===== config.mk =====
export PLATFORM = ihp-sg13g2
export DESIGN_NAME = booth_mult_param_flat
export DESIGN_NICKNAME = d
export VERILOG_FILES = /design/src/rtl/booth_pkg.sv /design/src/rtl/booth_mult_param_if.sv /design/src/rtl/booth_addsub.sv /design/src/rtl/booth_mult_param.sv /design/src/flat_wrapper.sv
export SDC_FILE = /design/constraint.sdc
export NUM_CORES = 1
export LEC_CHECK = 0
export ABC_AREA = 1
export BUFFER_PORTS_ARGS = -buffer_cell sg13g2_buf_2
export CAP_MARGIN = 20
export CORE_ASPECT_RATIO = 0.9
export CORE_MARGIN = 20
export CORE_UTILIZATION = 40
export DETAILED_ROUTE_END_ITERATION = 7
export SLEW_MARGIN = 10
export SYNTH_ARGS = -nofsm -noshare
export SYNTH_HDL_FRONTEND = slang
export SYNTH_SLANG_ARGS = --single-unit

===== constraint.sdc =====
create_clock -name clk -period 1.8 [get_ports clk]
set_clock_uncertainty 0.15 [all_clocks]
set_input_delay 0.09 -clock clk [delete_from_list [all_inputs] [get_ports clk]]
set_output_delay 0.09 -clock clk [all_outputs]
set_load 0.02 [all_outputs]

===== src/rtl/booth_pkg.sv =====
// rtl/booth_pkg.sv - shared types and width helpers for the Booth multiplier
package booth_pkg;

  typedef enum logic [1:0] {
    IDLE = 2'd0,
    RUN  = 2'd1,
    DONE = 2'd2
  } state_t;

  // One guard bit lets the signed most-negative square fit without overflow.
  function automatic int ext_width(input int width);
    return width + 1;
  endfunction

  function automatic int cnt_width(input int width);
    return $clog2(width + 2);
  endfunction

endpackage


===== src/rtl/booth_mult_param_if.sv =====
// rtl/booth_mult_param_if.sv - start/busy/done handshake bundle for booth_mult_param
interface booth_mult_param_if #(
  parameter int WIDTH = 4
);
  logic                 start;
  logic                 signed_mode;
  logic [WIDTH-1:0]     mc;
  logic [WIDTH-1:0]     mp;
  logic                 busy;
  logic                 done;
  logic [2*WIDTH-1:0]   prod;

  modport master (
    output start, signed_mode, mc, mp,
    input  busy, done, prod
  );

  modport slave (
    input  start, signed_mode, mc, mp,
    output busy, done, prod
  );
endinterface


===== src/rtl/booth_addsub.sv =====
// rtl/booth_addsub.sv - W-bit adder with carry-in; carry-out is dropped
module booth_addsub #(
  parameter int W = 5
) (
  input  logic [W-1:0] a,
  input  logic [W-1:0] b,
  input  logic         cin,
  output logic [W-1:0] sum
);

  assign sum = a + b + {{(W-1){1'b0}}, cin};

endmodule


===== src/rtl/booth_mult_param.sv =====
// rtl/booth_mult_param.sv - sequential radix-2 Booth multiplier, signed or unsigned per operation
module booth_mult_param
  import booth_pkg::*;
#(
  parameter int WIDTH = 4
) (
  input  logic               clk,
  input  logic               rst_n,
  booth_mult_param_if.slave  bus
);

  localparam int E  = ext_width(WIDTH);
  localparam int CW = cnt_width(WIDTH);

  state_t             state, state_nxt;
  logic [E-1:0]       a, q, m;
  logic               q_1;
  logic [CW-1:0]      cnt;
  logic [2*WIDTH-1:0] prod;

  logic [E-1:0]       sum_add, sum_sub, a_op, a_sh, q_sh;
  logic               load, last, busy, done;

  booth_addsub #(.W(E)) u_add (.a(a), .b(m),  .cin(1'b0), .sum(sum_add));
  booth_addsub #(.W(E)) u_sub (.a(a), .b(~m), .cin(1'b1), .sum(sum_sub));

  always_comb begin
    case ({q[0], q_1})
      2'b01:   a_op = sum_add;
      2'b10:   a_op = sum_sub;
      default: a_op = a;
    endcase
  end

  // Arithmetic shift of {A,Q,Q_1}: new A's MSB is replicated.
  assign a_sh = {a_op[E-1], a_op[E-1:1]};
  assign q_sh = {a_op[0], q[E-1:1]};
  assign last = (cnt == CW'(E - 1));

  always_comb begin
    state_nxt = state;
    load      = 1'b0;
    busy      = 1'b0;
    done      = 1'b0;
    case (state)
      IDLE: begin
        if (bus.start) begin
          load      = 1'b1;
          state_nxt = RUN;
        end
      end
      RUN: begin
        busy = 1'b1;
        if (last) state_nxt = DONE;
      end
      DONE: begin
        done = 1'b1;
        if (bus.start) begin
          load      = 1'b1;
          state_nxt = RUN;
        end else begin
          state_nxt = IDLE;
        end
      end
      default: state_nxt = IDLE;
    endcase
  end

  always_ff @(posedge clk or negedge rst_n) begin
    if (!rst_n) begin
      state <= IDLE;
      a     <= '0;
      q     <= '0;
      m     <= '0;
      q_1   <= 1'b0;
      cnt   <= '0;
      prod  <= '0;
    end else begin
      state <= state_nxt;
      if (load) begin
        a   <= '0;
        q   <= {bus.signed_mode & bus.mp[WIDTH-1], bus.mp};
        m   <= {bus.signed_mode & bus.mc[WIDTH-1], bus.mc};
        q_1 <= 1'b0;
        cnt <= '0;
      end else if (state == RUN) begin
        a   <= a_sh;
        q   <= q_sh;
        q_1 <= q[0];
        cnt <= cnt + CW'(1);
        // The two guard bits at the top of {A,Q} are dropped from the product.
        if (last) prod <= {a_sh[E-3:0], q_sh};
      end
    end
  end

  assign bus.busy = busy;
  assign bus.done = done;
  assign bus.prod = prod;

endmodule


===== src/flat_wrapper.sv =====
// flat-port wrapper written by rule: the top's interface ports become plain ports
module booth_mult_param_flat import booth_pkg::*;
#(
  parameter int WIDTH = 4
)
  (clk, rst_n, bus_start, bus_signed_mode, bus_mc, bus_mp, bus_busy, bus_done, bus_prod);
  booth_mult_param_if #(.WIDTH(WIDTH)) bus_i ();
  input  logic clk;
  input  logic rst_n;
  input wire logic [$bits(bus_i.start)-1:0] bus_start;
  input wire logic [$bits(bus_i.signed_mode)-1:0] bus_signed_mode;
  input wire logic [$bits(bus_i.mc)-1:0] bus_mc;
  input wire logic [$bits(bus_i.mp)-1:0] bus_mp;
  output wire logic [$bits(bus_i.busy)-1:0] bus_busy;
  output wire logic [$bits(bus_i.done)-1:0] bus_done;
  output wire logic [$bits(bus_i.prod)-1:0] bus_prod;
  assign bus_i.start = bus_start;
  assign bus_i.signed_mode = bus_signed_mode;
  assign bus_i.mc = bus_mc;
  assign bus_i.mp = bus_mp;
  assign bus_busy = bus_i.busy;
  assign bus_done = bus_i.done;
  assign bus_prod = bus_i.prod;
  booth_mult_param #(.WIDTH(WIDTH)) u_core (.clk(clk), .rst_n(rst_n), .bus(bus_i));
endmodule

## Yosys cells after proc, flatten, opt, wreduce, memory -nomap -nowiden

Cells that the tools add are included.

| operators by class | value |
|---|---|
| add/subtract/negate cells | 4 |
| multiply operators | 0 |
| div/mod/pow operators | 0 |
| $lt $le $gt $ge | 0 |
| equality and inequality tests | 7 |
| shift operators | 0 |
| muxes and demuxes | 17 |
| bitwise logic cells | 4 |
| reductions and logical operators | 5 |

Operator list:

| cell | number |
|---|---|
| two-way mux 5 bit | 4 |
| adder 5 bit | 2 |
| case mux 5 bit (2 select lines) | 1 |
| two-way mux 1 bit | 7 |
| two-way mux 3 bit | 2 |
| case mux 2 bit (3 select lines) | 1 |
| adder 5 x 1 -> 5 bit, second input constant | 1 |
| NOT 5 bit | 1 |
| == test 2 x 1 -> 1 bit, second input constant | 2 |
| == test 2 bit, second input constant | 2 |
| two-way mux 2 bit | 2 |
| adder 3 x 1 -> 3 bit, second input constant | 1 |
| == test 3 bit, second input constant | 1 |
| AND reduction 3 bit | 1 |
| AND 1 bit | 2 |
| logical NOT 2 bit | 1 |
| != test 2 x 1 -> 1 bit, second input constant | 1 |
| != test 2 bit, second input constant | 1 |
| AND reduction 2 bit | 1 |
| nonzero test 2 bit | 1 |
| OR reduction 2 bit | 1 |
| NOT 1 bit | 1 |

| storage, ports and cells | value |
|---|---|
| bits in registers | 29 |
| latch bits | 0 |
| RAM bits | 0 |
| ROM bits | 0 |
| bits of input ports | 12 |
| output and inout port bits | 10 |
| word-level logic and storage cells | 44 |
| memories kept | 0 |

## Logic depth before layout (Yosys ltp)

Gate-level depths: netlist of run 1.

| logic depth | value |
|---|---|
| depth after elaboration | 6 |
| mapped depth | 13 |
| depth with buffers taken out | 13 |

## Cells and area by module

A second synthesis of run 1 with hierarchy kept.

| second synthesis, totals | value |
|---|---|
| cell total of the unflattened synthesis | 204 |
| area total of the unflattened synthesis | 2948.2 um^2 |

Modules (own cells, without submodules):

| module | instances | cells an instance | area each (um^2) | seq. area each (um^2) |
|---|---|---|---|---|
| booth_mult_param | 1 | 152 | 2382.2 | 1371.7 |
| booth_addsub | 2 | 26 | 283.0 | 0.0 |

## Worst setup path after synthesis of run 1

Ideal clock, no wire load.

| timing path | value |
|---|---|
| kind | register to register |
| from | register u_core.a[1] |
| to | register u_core.prod[7], in the netlist u_core.bus.prod[7] |
| setup time | 122 ps |
| arrival | 882 ps |
| required time | 1528 ps |
| setup slack | 646 ps |
| cell stages (with the launch flop) | 10 |
| path buffers | 0 |
| clock period less this slack | 1154 ps |
| cell sequence | dfrbpq_1 xnor2_1 nand2_2 nand2_2 nand2_2 nand2_2 nand2_2 nand3_1 nand3_1 mux2_1 |

| between the ends | value |
|---|---|
| cells in the longest elaborated chain, start to end | 3 |
| elaborated cells between the ends (all ways) | 4 |
| those cells by class | 3 x add/sub; 1 x mux |

Ends and longest elaborated chain:

| element | line | source |
|---|---|---|
| start, declared | booth_mult_param.sv:16 | `logic [E-1:0] a, q, m;` |
| start signal, assigned | booth_mult_param.sv:87 | `a <= a_sh;` |
| adder 5 bit | booth_addsub.sv:11 | `assign sum = a + b + {{(W-1){1'b0}}, cin};` |
| adder 5 x 1 -> 5 bit | booth_addsub.sv:11 |  |
| case mux 5 bit (2 select lines) (*) | booth_mult_param.sv:28 | `case ({q[0], q_1})` |
| end signal, assigned | booth_mult_param.sv:92 | `if (last) prod <= {a_sh[E-3:0], q_sh};` |
| end, declared | booth_mult_param.sv:19 | `logic [2*WIDTH-1:0] prod;` |

Every way passes the cells marked *; elsewhere a longest branch is shown, timed or not.
A chain may end at the register's enable or synchronous reset.

## Final worst setup path of run 1

Ends and elaborated chain as after synthesis.

==> results of run 1 <==
## through the flow
step	hold slack, ns	power, mW	util (%)
6_report	0.0202	2.62	50.2
4_1_cts	0.0119	2.63	50.2
5_1_grt	0.0261	2.79	50.2
3_3_place_gp	0.116	2.35	46.6
3_5_place_dp	0.118	2.39	46.6
2_1_floorplan	0.0370	2.09	-
## synthesized netlist by cell type (all sizes together)
cell type,n
mux2,5
o21ai,20
xnor2,3
a22oi,2
nand3b,3
nand3,14
xor2,2
inv,22
nand2,43
nand2b,2
nor2,13
nor2b,4
buf,2
and2,1
dfrbpq,28
a21oi,7
## what timing repair did
item                       4_1_cts  5_1_grt
hold endpoints to repair        14        0
setup endpoints to repair        0        0
hold buffers                     9        0
## flip-flops by register name, summed over array words and instances, names as in the netlist
| register | cells |
|---|---|
| u_core.bus.prod | 8 |
| u_core.cnt | 3 |
| u_core.state | 2 |
| u_core.m | 5 |
| u_core.a | 4 |
| u_core.q | 5 |
| u_core.q_1 | 1 |
## worst max-delay path, delay by kind of cell (launching register included)
family,cells,cell delay (ns)
muxes,1,0.14
DFF,1,0.25
xor gates and xnor gates,1,0.20
and+or+nand+nor,7,0.50
## power groups by stage
stage	Sequential, mW	Clock, mW	Combinational, mW
after floorplan	1.41	0	0.685
final	1.37	0.229	1.02
after detailed placement	1.39	0	1.00
after global placement	1.38	0	0.977
after CTS	1.37	0.235	1.02
after global routing	1.39	0.256	1.14
## cell type report
cell class | count | area share [%]
sequential | 28 | 45.1
multi-input combinational | 119 | 35.8
clock buffer | 5 | 2.38
inverter | 22 | 3.99
timing repair buffer | 37 | 12.8
## cells by family after synthesis
family                 Yosys count  share of synthesized area, %
buffers and inverters           24                          5.24
multiplexers                     5                          3.49
flip-flops                      28                          52.8
AO/OA/AOI/OAI                   29                          10.3
AND/OR/NAND/NOR                 80                          25.4
XOR/XNOR                         5                          2.79
## how the worst max path moves through the flow
stage	from	to	slack (ns)	cells after the start
floorplan	u_core.a[1]$_DFFE_PN0P_	u_core.bus.prod[7]$_DFFE_PN0P_	0.65	9
global placement	u_core.a[1]$_DFFE_PN0P_	u_core.bus.prod[7]$_DFFE_PN0P_	0.49	9
detailed placement	u_core.a[1]$_DFFE_PN0P_	u_core.bus.prod[7]$_DFFE_PN0P_	0.46	9
CTS	u_core.a[1]$_DFFE_PN0P_	u_core.bus.prod[7]$_DFFE_PN0P_	0.45	9
global route	u_core.m[0]$_DFFE_PN0P_	u_core.bus.prod[7]$_DFFE_PN0P_	0.33	8
finish	u_core.a[1]$_DFFE_PN0P_	u_core.bus.prod[7]$_DFFE_PN0P_	0.45	9
## routing by layer
| metal | wire length (um) | part of all wire (%) | up-vias |
|---|---|---|---|
| Metal1 | - | - | 658 |
| Metal2 | 2520 | 55 | 553 |
| Metal3 | 2010 | 44 | 16 |
| Metal4 | 57 | 1.2 | 0 |
| Metal5 | 0 | 0 | - |
==> out/results.ini, run 1 <==
[synthesis]
synth_seq_cells=28
ys_seq_area_share_pct=52.8
syn_area_um2=2600
synth_area_leaders=dfrbpq_1 (53%), nand2_1 (10%), o21ai_1 (7.0%), nand3_1 (4.9%), inv_1 (4.4%)
yosysTopAreaCellShare_pct=52.8
syn_area_per_cell_um2=15.2
synth_cells=171
syn_nets=183
synth_area_leader_cell=dfrbpq_1
yosys_warnings=1
ys_types=19

[place]
dp_slack_ns=0.464
dp.final_hpwl_mm=3.67
place_inst=197
dpl_cell_area_um2=2830
numPortBuffers=21
gp_congestion=0.499

[clocking]
cts_setup_buffers=0
cts-root-buf=buf_4
clk_latency_ns=0.20
cts_sinks=28
cts_inserted_buffers=5
htreeDepth=2
clkSlewWorstSetupHoldPaths_ns=0.05
ctsResizeCount=0
tritoncts=built
cts_buffer_depth=2

[setup_path]
worstSetupPathType=reg2reg
max_stage_delay_ns=0.25
critical_path_required_ns=1.73
crit_fanout=6
reg2reg_slack_ns=0.45
cpMostUsedCell=nand2_2
critPathLaunchType=register
worst_r2r_endpoint=u_core.bus.prod[7]$_DFFE_PN0P_
cp-end-kind=register
cp_cell_sequence=xnor2_1 -> nand2_2 -> nand2_2 -> nand2_2 -> nand2_2 -> nand2_2 -> nand3_1 -> nand3_1 -> mux2_1
rr_worst_depth=9
cp.arrival_ns=1.28
r2r_start=u_core.a[1]$_DFFE_PN0P_
cp_slowest_cell=dfrbpq_1

[cells_and_area]
area_growth_syn_to_layout_pct=17.2
num-nets-final=225
layout_commonest_cell=nand2_1
final_area_um2=3040
final.fill_count=367
regArea_um2=1370
drive_gt1_share_pct=16.1
finalNonFillerCells=211
layout_common_cells=nand2_1 (37), dfrbpq_1 (28), inv_1 (21), buf_2 (21), o21ai_1 (20)
antenna_cells=0
multi_input_area_um2=1090

[power_and_ir_drop]
sw_frac_of_total_pct=33.0
p_leak_nw=202
p_seq_share_pct=52.4
combPwrFrac_pct=38.8
vdd_drop_max_mv=4.64
p_int_mw=1.75
p_switching_mw=0.866
clockPowerShare_pct=8.8
power_density_nw_per_um2=860

[sta]
fin_crit_sh_pct=75.1
setup_tns_ns=0
fmax_mhz=740
finalHoldViolCount=0
tightest_slew_ns=0.240
setup_viol=0
post-route-min-period_ns=1.35
rsz0062_at_grt=false
slew_headroom_pct=90.4
finalWorstSetupSlack_ns=0.448
drv_fanout=0
drv_slew=0

[global_route]
metal2_usage_pct=11.6
top_usage_layer=Metal2
antenna_found_initial=0
grt-ovfl-total=0
grt_pass1_vias=1293
use_metal4_pct=0
grt_pass1_wl_mm=7.64
grt_max_degree=9
globalRoutemetal3Util_pct=7.10
grt_use_total_pct=4.53

[job]
drv_cap=0

[die]
die_w_um=125
nWellTaps=0
row_count=19
ios=22
die_area_um2=14600
core-area_um2=6070
start_util_pct=42.8
die-height_um=116

[worst_hold_path]
holdPathEnd=u_core.q[3]$_DFFE_PN0P_
min_from=bus_mp[3]
worstHoldPathCells=4
hold_path.class=in2reg

[routing]
via_count=1227
dr.pass1.iters=4
routed_wirelength_mm=4.59
post-route-drc-count=0
antenna_left=0
first_iter_violations=44
wl_per_cell_um=21.8
via_per_inst=5.82

[outcome]
status=complete, no violations

(Power assumes the default switching activity.)
==> run 2, diff against run 1 <==
- clock period: 1.8 -> 1.1 ns (I/O delays scaled with it)
==> out/results.ini, run 2 (synthesized netlist as in run 1, its figures left out) <==
[sta]
finalWorstSetupSlack_ns=-0.0737  ; -0.522 ns
setup_viol=7  ; +7
drv_fanout=0  ; unchanged
fmax_mhz=852  ; +15%
post-route-min-period_ns=1.17  ; -0.178 ns
finalHoldViolCount=0  ; unchanged
fin_crit_sh_pct=107  ; +32 points
tightest_slew_ns=0.241  ; +0.00139 ns
drv_slew=0  ; unchanged
slew_headroom_pct=90.4  ; about the same
rsz0062_at_grt=true

[routing]
post-route-drc-count=0  ; unchanged
via_count=1273  ; +3.7%
wl_metal3_mm=2.04  ; +1.5%
antenna_left=0  ; unchanged
wl_per_cell_um=20.5  ; -5.8%
via_per_inst=5.30  ; -8.8%
routed_wirelength_mm=4.92  ; +7.2%
wl_metal4_um=91  ; +60%
dr.pass1.iters=4  ; unchanged
first_iter_violations=71  ; +61%
wl_metal2_mm=2.79  ; +11%

[power_and_ir_drop]
p_leak_nw=188  ; -7.0%
vdd_drop_max_mv=10.5  ; +130%
combPwrFrac_pct=42.1  ; +3.3 points
clockPowerShare_pct=9.2  ; +0.4 points
p_int_mw=3.08  ; +76%
sw_frac_of_total_pct=32.9  ; -0.14 points
p_seq_share_pct=48.7  ; -3.7 points
p_switching_mw=1.51  ; +75%
power_density_nw_per_um2=1390  ; +61%

[global_route]
grt-ovfl-total=0  ; unchanged
grt_pass1_vias=1337  ; +3.4%
grt_max_degree=9  ; unchanged
antenna_found_initial=0  ; unchanged
grt_pass1_wl_mm=7.87  ; +3.0%
grt_use_total_pct=4.79  ; +0.26 points

[cells_and_area]
layout_common_cells=nand2_1 (34), buf_1 (30), dfrbpq_1 (26)
fin_util_pct=54.6  ; +4.5 points
antenna_cells=0  ; unchanged
finalNonFillerCells=240  ; +14%
regMostFlops=u_core.bus.prod
layout_commonest_cell=nand2_1
drive_gt1_share_pct=20.0  ; +3.9 points
num-nets-final=251  ; +12%
area_growth_syn_to_layout_pct=27.6
largest_register_ff_count=8  ; unchanged
top_regs=u_core.bus.prod x8, u_core.m x5, u_core.q x5

[setup_path]
cpMostUsedCell=nand2_2
worstSetupPathType=reg2reg
critPathLaunchType=register
worst_path_dominant_cell_family=simple AND/OR/NAND/NOR gates
r2r_start=u_core.a[1]$_DFFE_PN0P_
max_stage_delay_ns=0.22  ; -0.03 ns
cp-end-kind=register
cp_cell_sequence=xnor2_1 -> nand2_2 -> nand2_2 -> nand2_2 -> nand2_2 -> nand2_2 -> nand3_1 -> nand3_1 -> mux2_1
critical_path_required_ns=1.04  ; -0.69 ns
crit_fanout=5  ; -1
crit_buf_inv=0  ; unchanged
cp.arrival_ns=1.11  ; -0.17 ns
startpoint=u_core.a[1]$_DFFE_PN0P_
cp_slowest_cell=dfrbpq_2

[place]
dp.final_hpwl_mm=3.83  ; +4.3%
numPortBuffers=21  ; unchanged
dp_slack_ns=-0.0859  ; -0.550 ns
place_inst=218  ; +11%
gp_congestion=0.494  ; -0.96%

[clocking]
clkSlewWorstSetupHoldPaths_ns=0.05  ; about the same
cts_sinks=28  ; unchanged
clk_latency_ns=0.20  ; about the same
cts-root-buf=buf_4
cts_buffer_depth=2  ; unchanged
cts_inserted_buffers=5  ; unchanged
tritoncts=built
htreeDepth=2  ; unchanged

[die]
row_count=19  ; unchanged
die-height_um=116  ; unchanged
nWellTaps=0  ; unchanged
die_area_um2=14600  ; unchanged
die_w_um=125  ; unchanged
start_util_pct=42.8  ; unchanged
core-area_um2=6070  ; unchanged
ios=22  ; unchanged

[outcome]
violations=negative setup slack
status=complete, but fails checks

[worst_hold_path]
min_from=u_core.bus.prod[1]$_DFFE_PN0P_
hold_path.class=reg2reg

[job]
drv_cap=0  ; unchanged

run 2: cell types whose count changed in the layout (fill, tap and decap cells not counted), moves of 3 or more:
cell,previous run,this run
buf_2,21,24
nand2_1,37,34
buf_1,7,30
nand2_2,6,9
run 2: path summary, 6_finish.rpt:
kind | end | slack (ns) | depth (start not counted)
min in group asynchronous | u_core.bus.prod[3]$_DFFE_PN0P_ | 0.28 | 2
worst min-delay path | u_core.bus.prod[1]$_DFFE_PN0P_ | 0.15 | 2
worst max register to register | u_core.bus.prod[7]$_DFFE_PN0P_ | -0.07 | 9
worst min register to register | u_core.bus.prod[1]$_DFFE_PN0P_ | 0.15 | 2
worst max-delay path | u_core.bus.prod[7]$_DFFE_PN0P_ | -0.07 | 9
max in group asynchronous | u_core.m[2]$_DFFE_PN0P_ | 0.21 | 3
run 2: power groups by stage:
stage          registers, mW  clock network [mW]  logic (mW)
4_1_cts                 2.24               0.437        1.90
5_1_grt                 2.28               0.471        2.18
3_5_place_dp            2.26                   0        1.84
2_1_floorplan           2.31                   0        1.12
6_report                2.24               0.422        1.93
3_3_place_gp            2.24                   0        1.78
run 2: worst reg2reg max path, stage delays in order (launching register included):
cell and delay, ns:
dfrbpq_2 0.22, xnor2_1 0.13, nand2_2 0.08, nand2_2 0.04, nand2_2 0.07, nand2_2 0.04, nand2_2 0.06, nand3_1 0.05
nand3_1 0.10, mux2_1 0.13
run 2: stage by stage:
stage                     hold WS (ns)  area (um2)  setup TNS, ns  total power [mW]
after floorplan                0.00201        2600        -0.0457              3.43
after global placement          0.0843        2990        -0.0572              4.03
after detailed placement        0.0847        2990         -0.365              4.10
after CTS                        0.147        3290         -0.318              4.58
after global routing             0.158        3310          -1.14              4.93
final                            0.147        3310         -0.317              4.60
run 2: routing by layer:
| layer | up-vias | share of wire (%) | global-route usage, % |
|---|---|---|---|
| Metal5 | - | 0 | 0 |
| Metal4 | 0 | 1.8 | 0.0637 |
| Metal3 | 16 | 41 | 7.22 |
| Metal2 | 543 | 57 | 12.5 |
| Metal1 | 714 | - | - |
run 2: layout make-up:
cell class | instances | area (um2)
sequential | 28 | 1380
timing repair buffer | 63 | 608
inverter | 22 | 125
fill | 357 | 2750
clock buffer | 8 | 94.3
multi-input combinational | 119 | 1110
run 2: what timing repair did:
| action | 4_1_cts | 5_1_grt |
|---|---|---|
| hold endpoints to repair | 12 | 0 |
| resized for setup | 3 | 7 |
| pin swaps | 4 | 2 |
| setup buffers | 3 | 2 |
| endpoints found under the setup margin | 12 | 15 |
| hold buffers | 11 | 0 |
==> run 3, diff against run 2 <==
- ABC_AREA: 1 -> unset
- CORE_MARGIN: 20 -> unset
==> out/results.ini, run 3 <==
[global_route]
metal2_usage_pct=14.1  ; +1.6 points
use_metal4_pct=0  ; -0.064 points
antenna_found_initial=0  ; unchanged
grt_use_total_pct=5.86  ; +1.1 points
top_usage_layer=Metal2
grt_max_degree=9  ; unchanged
grt_pass1_vias=1669  ; +25%
grt-ovfl-total=0  ; unchanged
globalRoutemetal3Util_pct=9.80  ; +2.6 points
grt_pass1_wl_mm=10.0  ; +27%

[place]
dpl_cell_area_um2=3670  ; +23%
place_inst=273  ; +25%
numPortBuffers=21  ; unchanged
gp_congestion=0.457  ; -7.5%
dp.final_hpwl_mm=4.77  ; +25%

[die]
start_util_pct=42.0  ; -0.86 points
core-area_um2=7280  ; +20%
die_w_um=127  ; +1.7%
die_area_um2=15000  ; +3.0%
ios=22  ; unchanged
nWellTaps=0  ; unchanged
row_count=21  ; +2
die-height_um=118  ; +1.2%

[outcome]
status=complete, but fails checks
violations=negative setup slack

[synthesis]
synth_ff_type=dfrbpq_1
ys_types=28  ; +9
yosysMostFrequentCell=dfrbpq_1
syn_nets=212  ; +16%
synth_area_leader_cell=dfrbpq_1
synth_common_cells=dfrbpq_1 (28), nand2_1 (24), o21ai_1 (18)
yosysTopAreaCellShare_pct=44.9  ; -7.9 points
yosys_warnings=1  ; unchanged
syn_area_per_cell_um2=15.3  ; +0.49%
synth_cells=200  ; +17%
ys_seq_area_share_pct=44.9  ; -7.9 points
synth_area_leaders=dfrbpq_1 (45%), mux2_1 (6.5%), nand2_1 (5.7%), o21ai_1 (5.3%), nand3_1 (4.8%)
synth_seq_cells=28  ; unchanged
syn_area_um2=3050  ; +18%

[setup_path]
worstSetupPathType=reg2reg
cp_cell_sequence=buf_8 -> nand4_1 -> and4_1 -> a21o_1 -> buf_1 -> nand4_1 -> nand4_1 -> a21o_1
max_stage_delay_ns=0.22  ; about the same
critical_path_required_ns=1.04  ; about the same
cp-end-kind=register
crit_fanout=4  ; -1
worst_path_dominant_cell_family=simple AND/OR/NAND/NOR gates
crit_buf_inv=2  ; +2
cp.arrival_ns=1.31  ; +0.20 ns
critPathLaunchType=register
cpMostUsedCell=nand4_1
cp_slowest_cell=dfrbpq_2
reg2reg_slack_ns=-0.27  ; -0.20 ns

[routing]
post-route-drc-count=0  ; unchanged
via_per_inst=5.56  ; +4.8%
wl_per_cell_um=21.0  ; +2.4%
routed_wirelength_mm=6.19  ; +26%
antenna_left=0  ; unchanged
wl_metal3_mm=2.80  ; +37%
wl_metal4_um=20  ; -78%
dr.pass1.iters=4  ; unchanged
via_count=1640  ; +29%
first_iter_violations=62  ; -13%
wl_metal2_mm=3.37  ; +21%

[sta]
rsz0062_at_grt=true
post-route-min-period_ns=1.37  ; +0.199 ns
finalWorstSetupSlack_ns=-0.273  ; -0.199 ns
fmax_mhz=729  ; -14%
setup_tns_ns=-1.75  ; -1.43 ns
hold_ws_ns=0.0819  ; -0.0648 ns
finalHoldViolCount=0  ; unchanged
tightest_slew_ns=0.179  ; -0.0619 ns
setup_viol=9  ; +2
drv_fanout=0  ; unchanged
drv_slew=0  ; unchanged
slew_headroom_pct=92.8  ; +2.5 points
fin_crit_sh_pct=125  ; +18 points

[power_and_ir_drop]
power_density_nw_per_um2=1320  ; -4.9%
p_leak_nw=224  ; +19%
vdd_drop_max_mv=13.5  ; +28%

[cells_and_area]
largest_register_ff_count=8  ; unchanged
final_area_um2=4140  ; +25%
layout_commonest_cell=buf_1
top_regs=u_core.bus.prod x8, u_core.m x5, u_core.q x5
layout_common_cells=buf_1 (52), buf_2 (29), dfrbpq_1 (25)
drive_gt1_share_pct=20.7  ; +0.68 points
area_growth_syn_to_layout_pct=35.6
regMostFlops=u_core.bus.prod
num-nets-final=309  ; +23%
antenna_cells=0  ; unchanged
finalNonFillerCells=295  ; +23%

[clocking]
cts-root-buf=buf_4
tritoncts=built
clk_latency_ns=0.20  ; about the same
clkSlewWorstSetupHoldPaths_ns=0.05  ; about the same
cts_sinks=28  ; unchanged
cts_buffer_depth=2  ; unchanged
htreeDepth=2  ; unchanged
cts_inserted_buffers=5  ; unchanged

[job]
drv_cap=0  ; unchanged

[worst_hold_path]
hold_path.class=in2reg

-- run 3: cell types whose count changed in the layout (fill, tap and decap cells not counted), sizes merged, moves of 6 or more --
cell / previous run / this run
buf: 60 / 98
and2: 1 / 7
inv: 22 / 9
nand2: 43 / 24
nand4: 0 / 8
mux2: 5 / 12
-- run 3: cell type report --
cell class	instances	area, um2
Clock buffer	5	72.6
Fill cell	403	3140
Sequential cell	28	1380
Inverter	9	50.8
Multi-Input combinational cell	150	1560
Timing Repair Buffer	103	1080
-- run 3: power by group --
group / switching [mW] / internal, mW
clock network: 0.203 / 0.168
logic: 1.33 / 1.48
registers: 0.241 / 2.04
total: 1.77 / 3.69
-- run 3: metrics by stage --
| step | setup slack [ns] | util [%] | power [mW] |
|---|---|---|---|
| after floorplan | -0.260 | - | 3.83 |
| after global placement | -0.260 | 50.5 | 4.64 |
| after detailed placement | -0.277 | 50.5 | 4.67 |
| after CTS | -0.256 | 55.6 | 5.29 |
| after global routing | -0.372 | 56.9 | 5.83 |
| final | -0.273 | 56.9 | 5.46 |
-- run 3: kinds of logic (layout without fill, tap and decap cells) --
kind of cell              count (synthesis)  count (layout)  share of synthesized area [%]
buffers and inverters                    22             117                           5.05
muxes                                    12              12                           7.19
xor gates and xnor gates                  5               5                           2.38
and+or+nand+nor                          94              94                           27.5
AOI/OAI and AO/OA                        39              39                           12.9
DFF                                      28              28                           44.9
-- run 3: path summary, 6_finish.rpt --
path,from,end,depth (start not counted)
worst max-delay path,u_core.m[0]$_DFFE_PN0P_,u_core.bus.prod[7]$_DFFE_PN0P_,8
worst min-delay path,bus_start,u_core.q[2]$_DFFE_PN0P_,5
worst max register to register,u_core.m[0]$_DFFE_PN0P_,u_core.bus.prod[7]$_DFFE_PN0P_,8
worst min register to register,u_core.bus.prod[4]$_DFFE_PN0P_,u_core.bus.prod[4]$_DFFE_PN0P_,2
max in group asynchronous,rst_n,u_core.m[2]$_DFFE_PN0P_,3
min in group asynchronous,rst_n,u_core.a[0]$_DFFE_PN0P_,2
-- run 3: repair_timing --
action,CTS,global route
endpoints found under the setup margin,14,19
pin swaps,10,2
endpoints found under the hold margin,15,0
hold buffers,10,0
setup buffers,6,7
gates resized for setup,18,20
-- run 3: worst register-to-register path: stages (launching register included) --
cell      delay [ns]
dfrbpq_2        0.22
buf_8           0.09
nand4_1         0.13
and4_1          0.17
a21o_1          0.14
buf_1           0.07
nand4_1         0.05
nand4_1         0.12
a21o_1          0.13
-- run 3: routing by layer --
| layer | up-vias | share of wire, % |
|---|---|---|
| Metal5 | - | 0 |
| Metal4 | 0 | 0.32 |
| Metal3 | 10 | 45 |
| Metal2 | 717 | 54 |
| Metal1 | 913 | - |
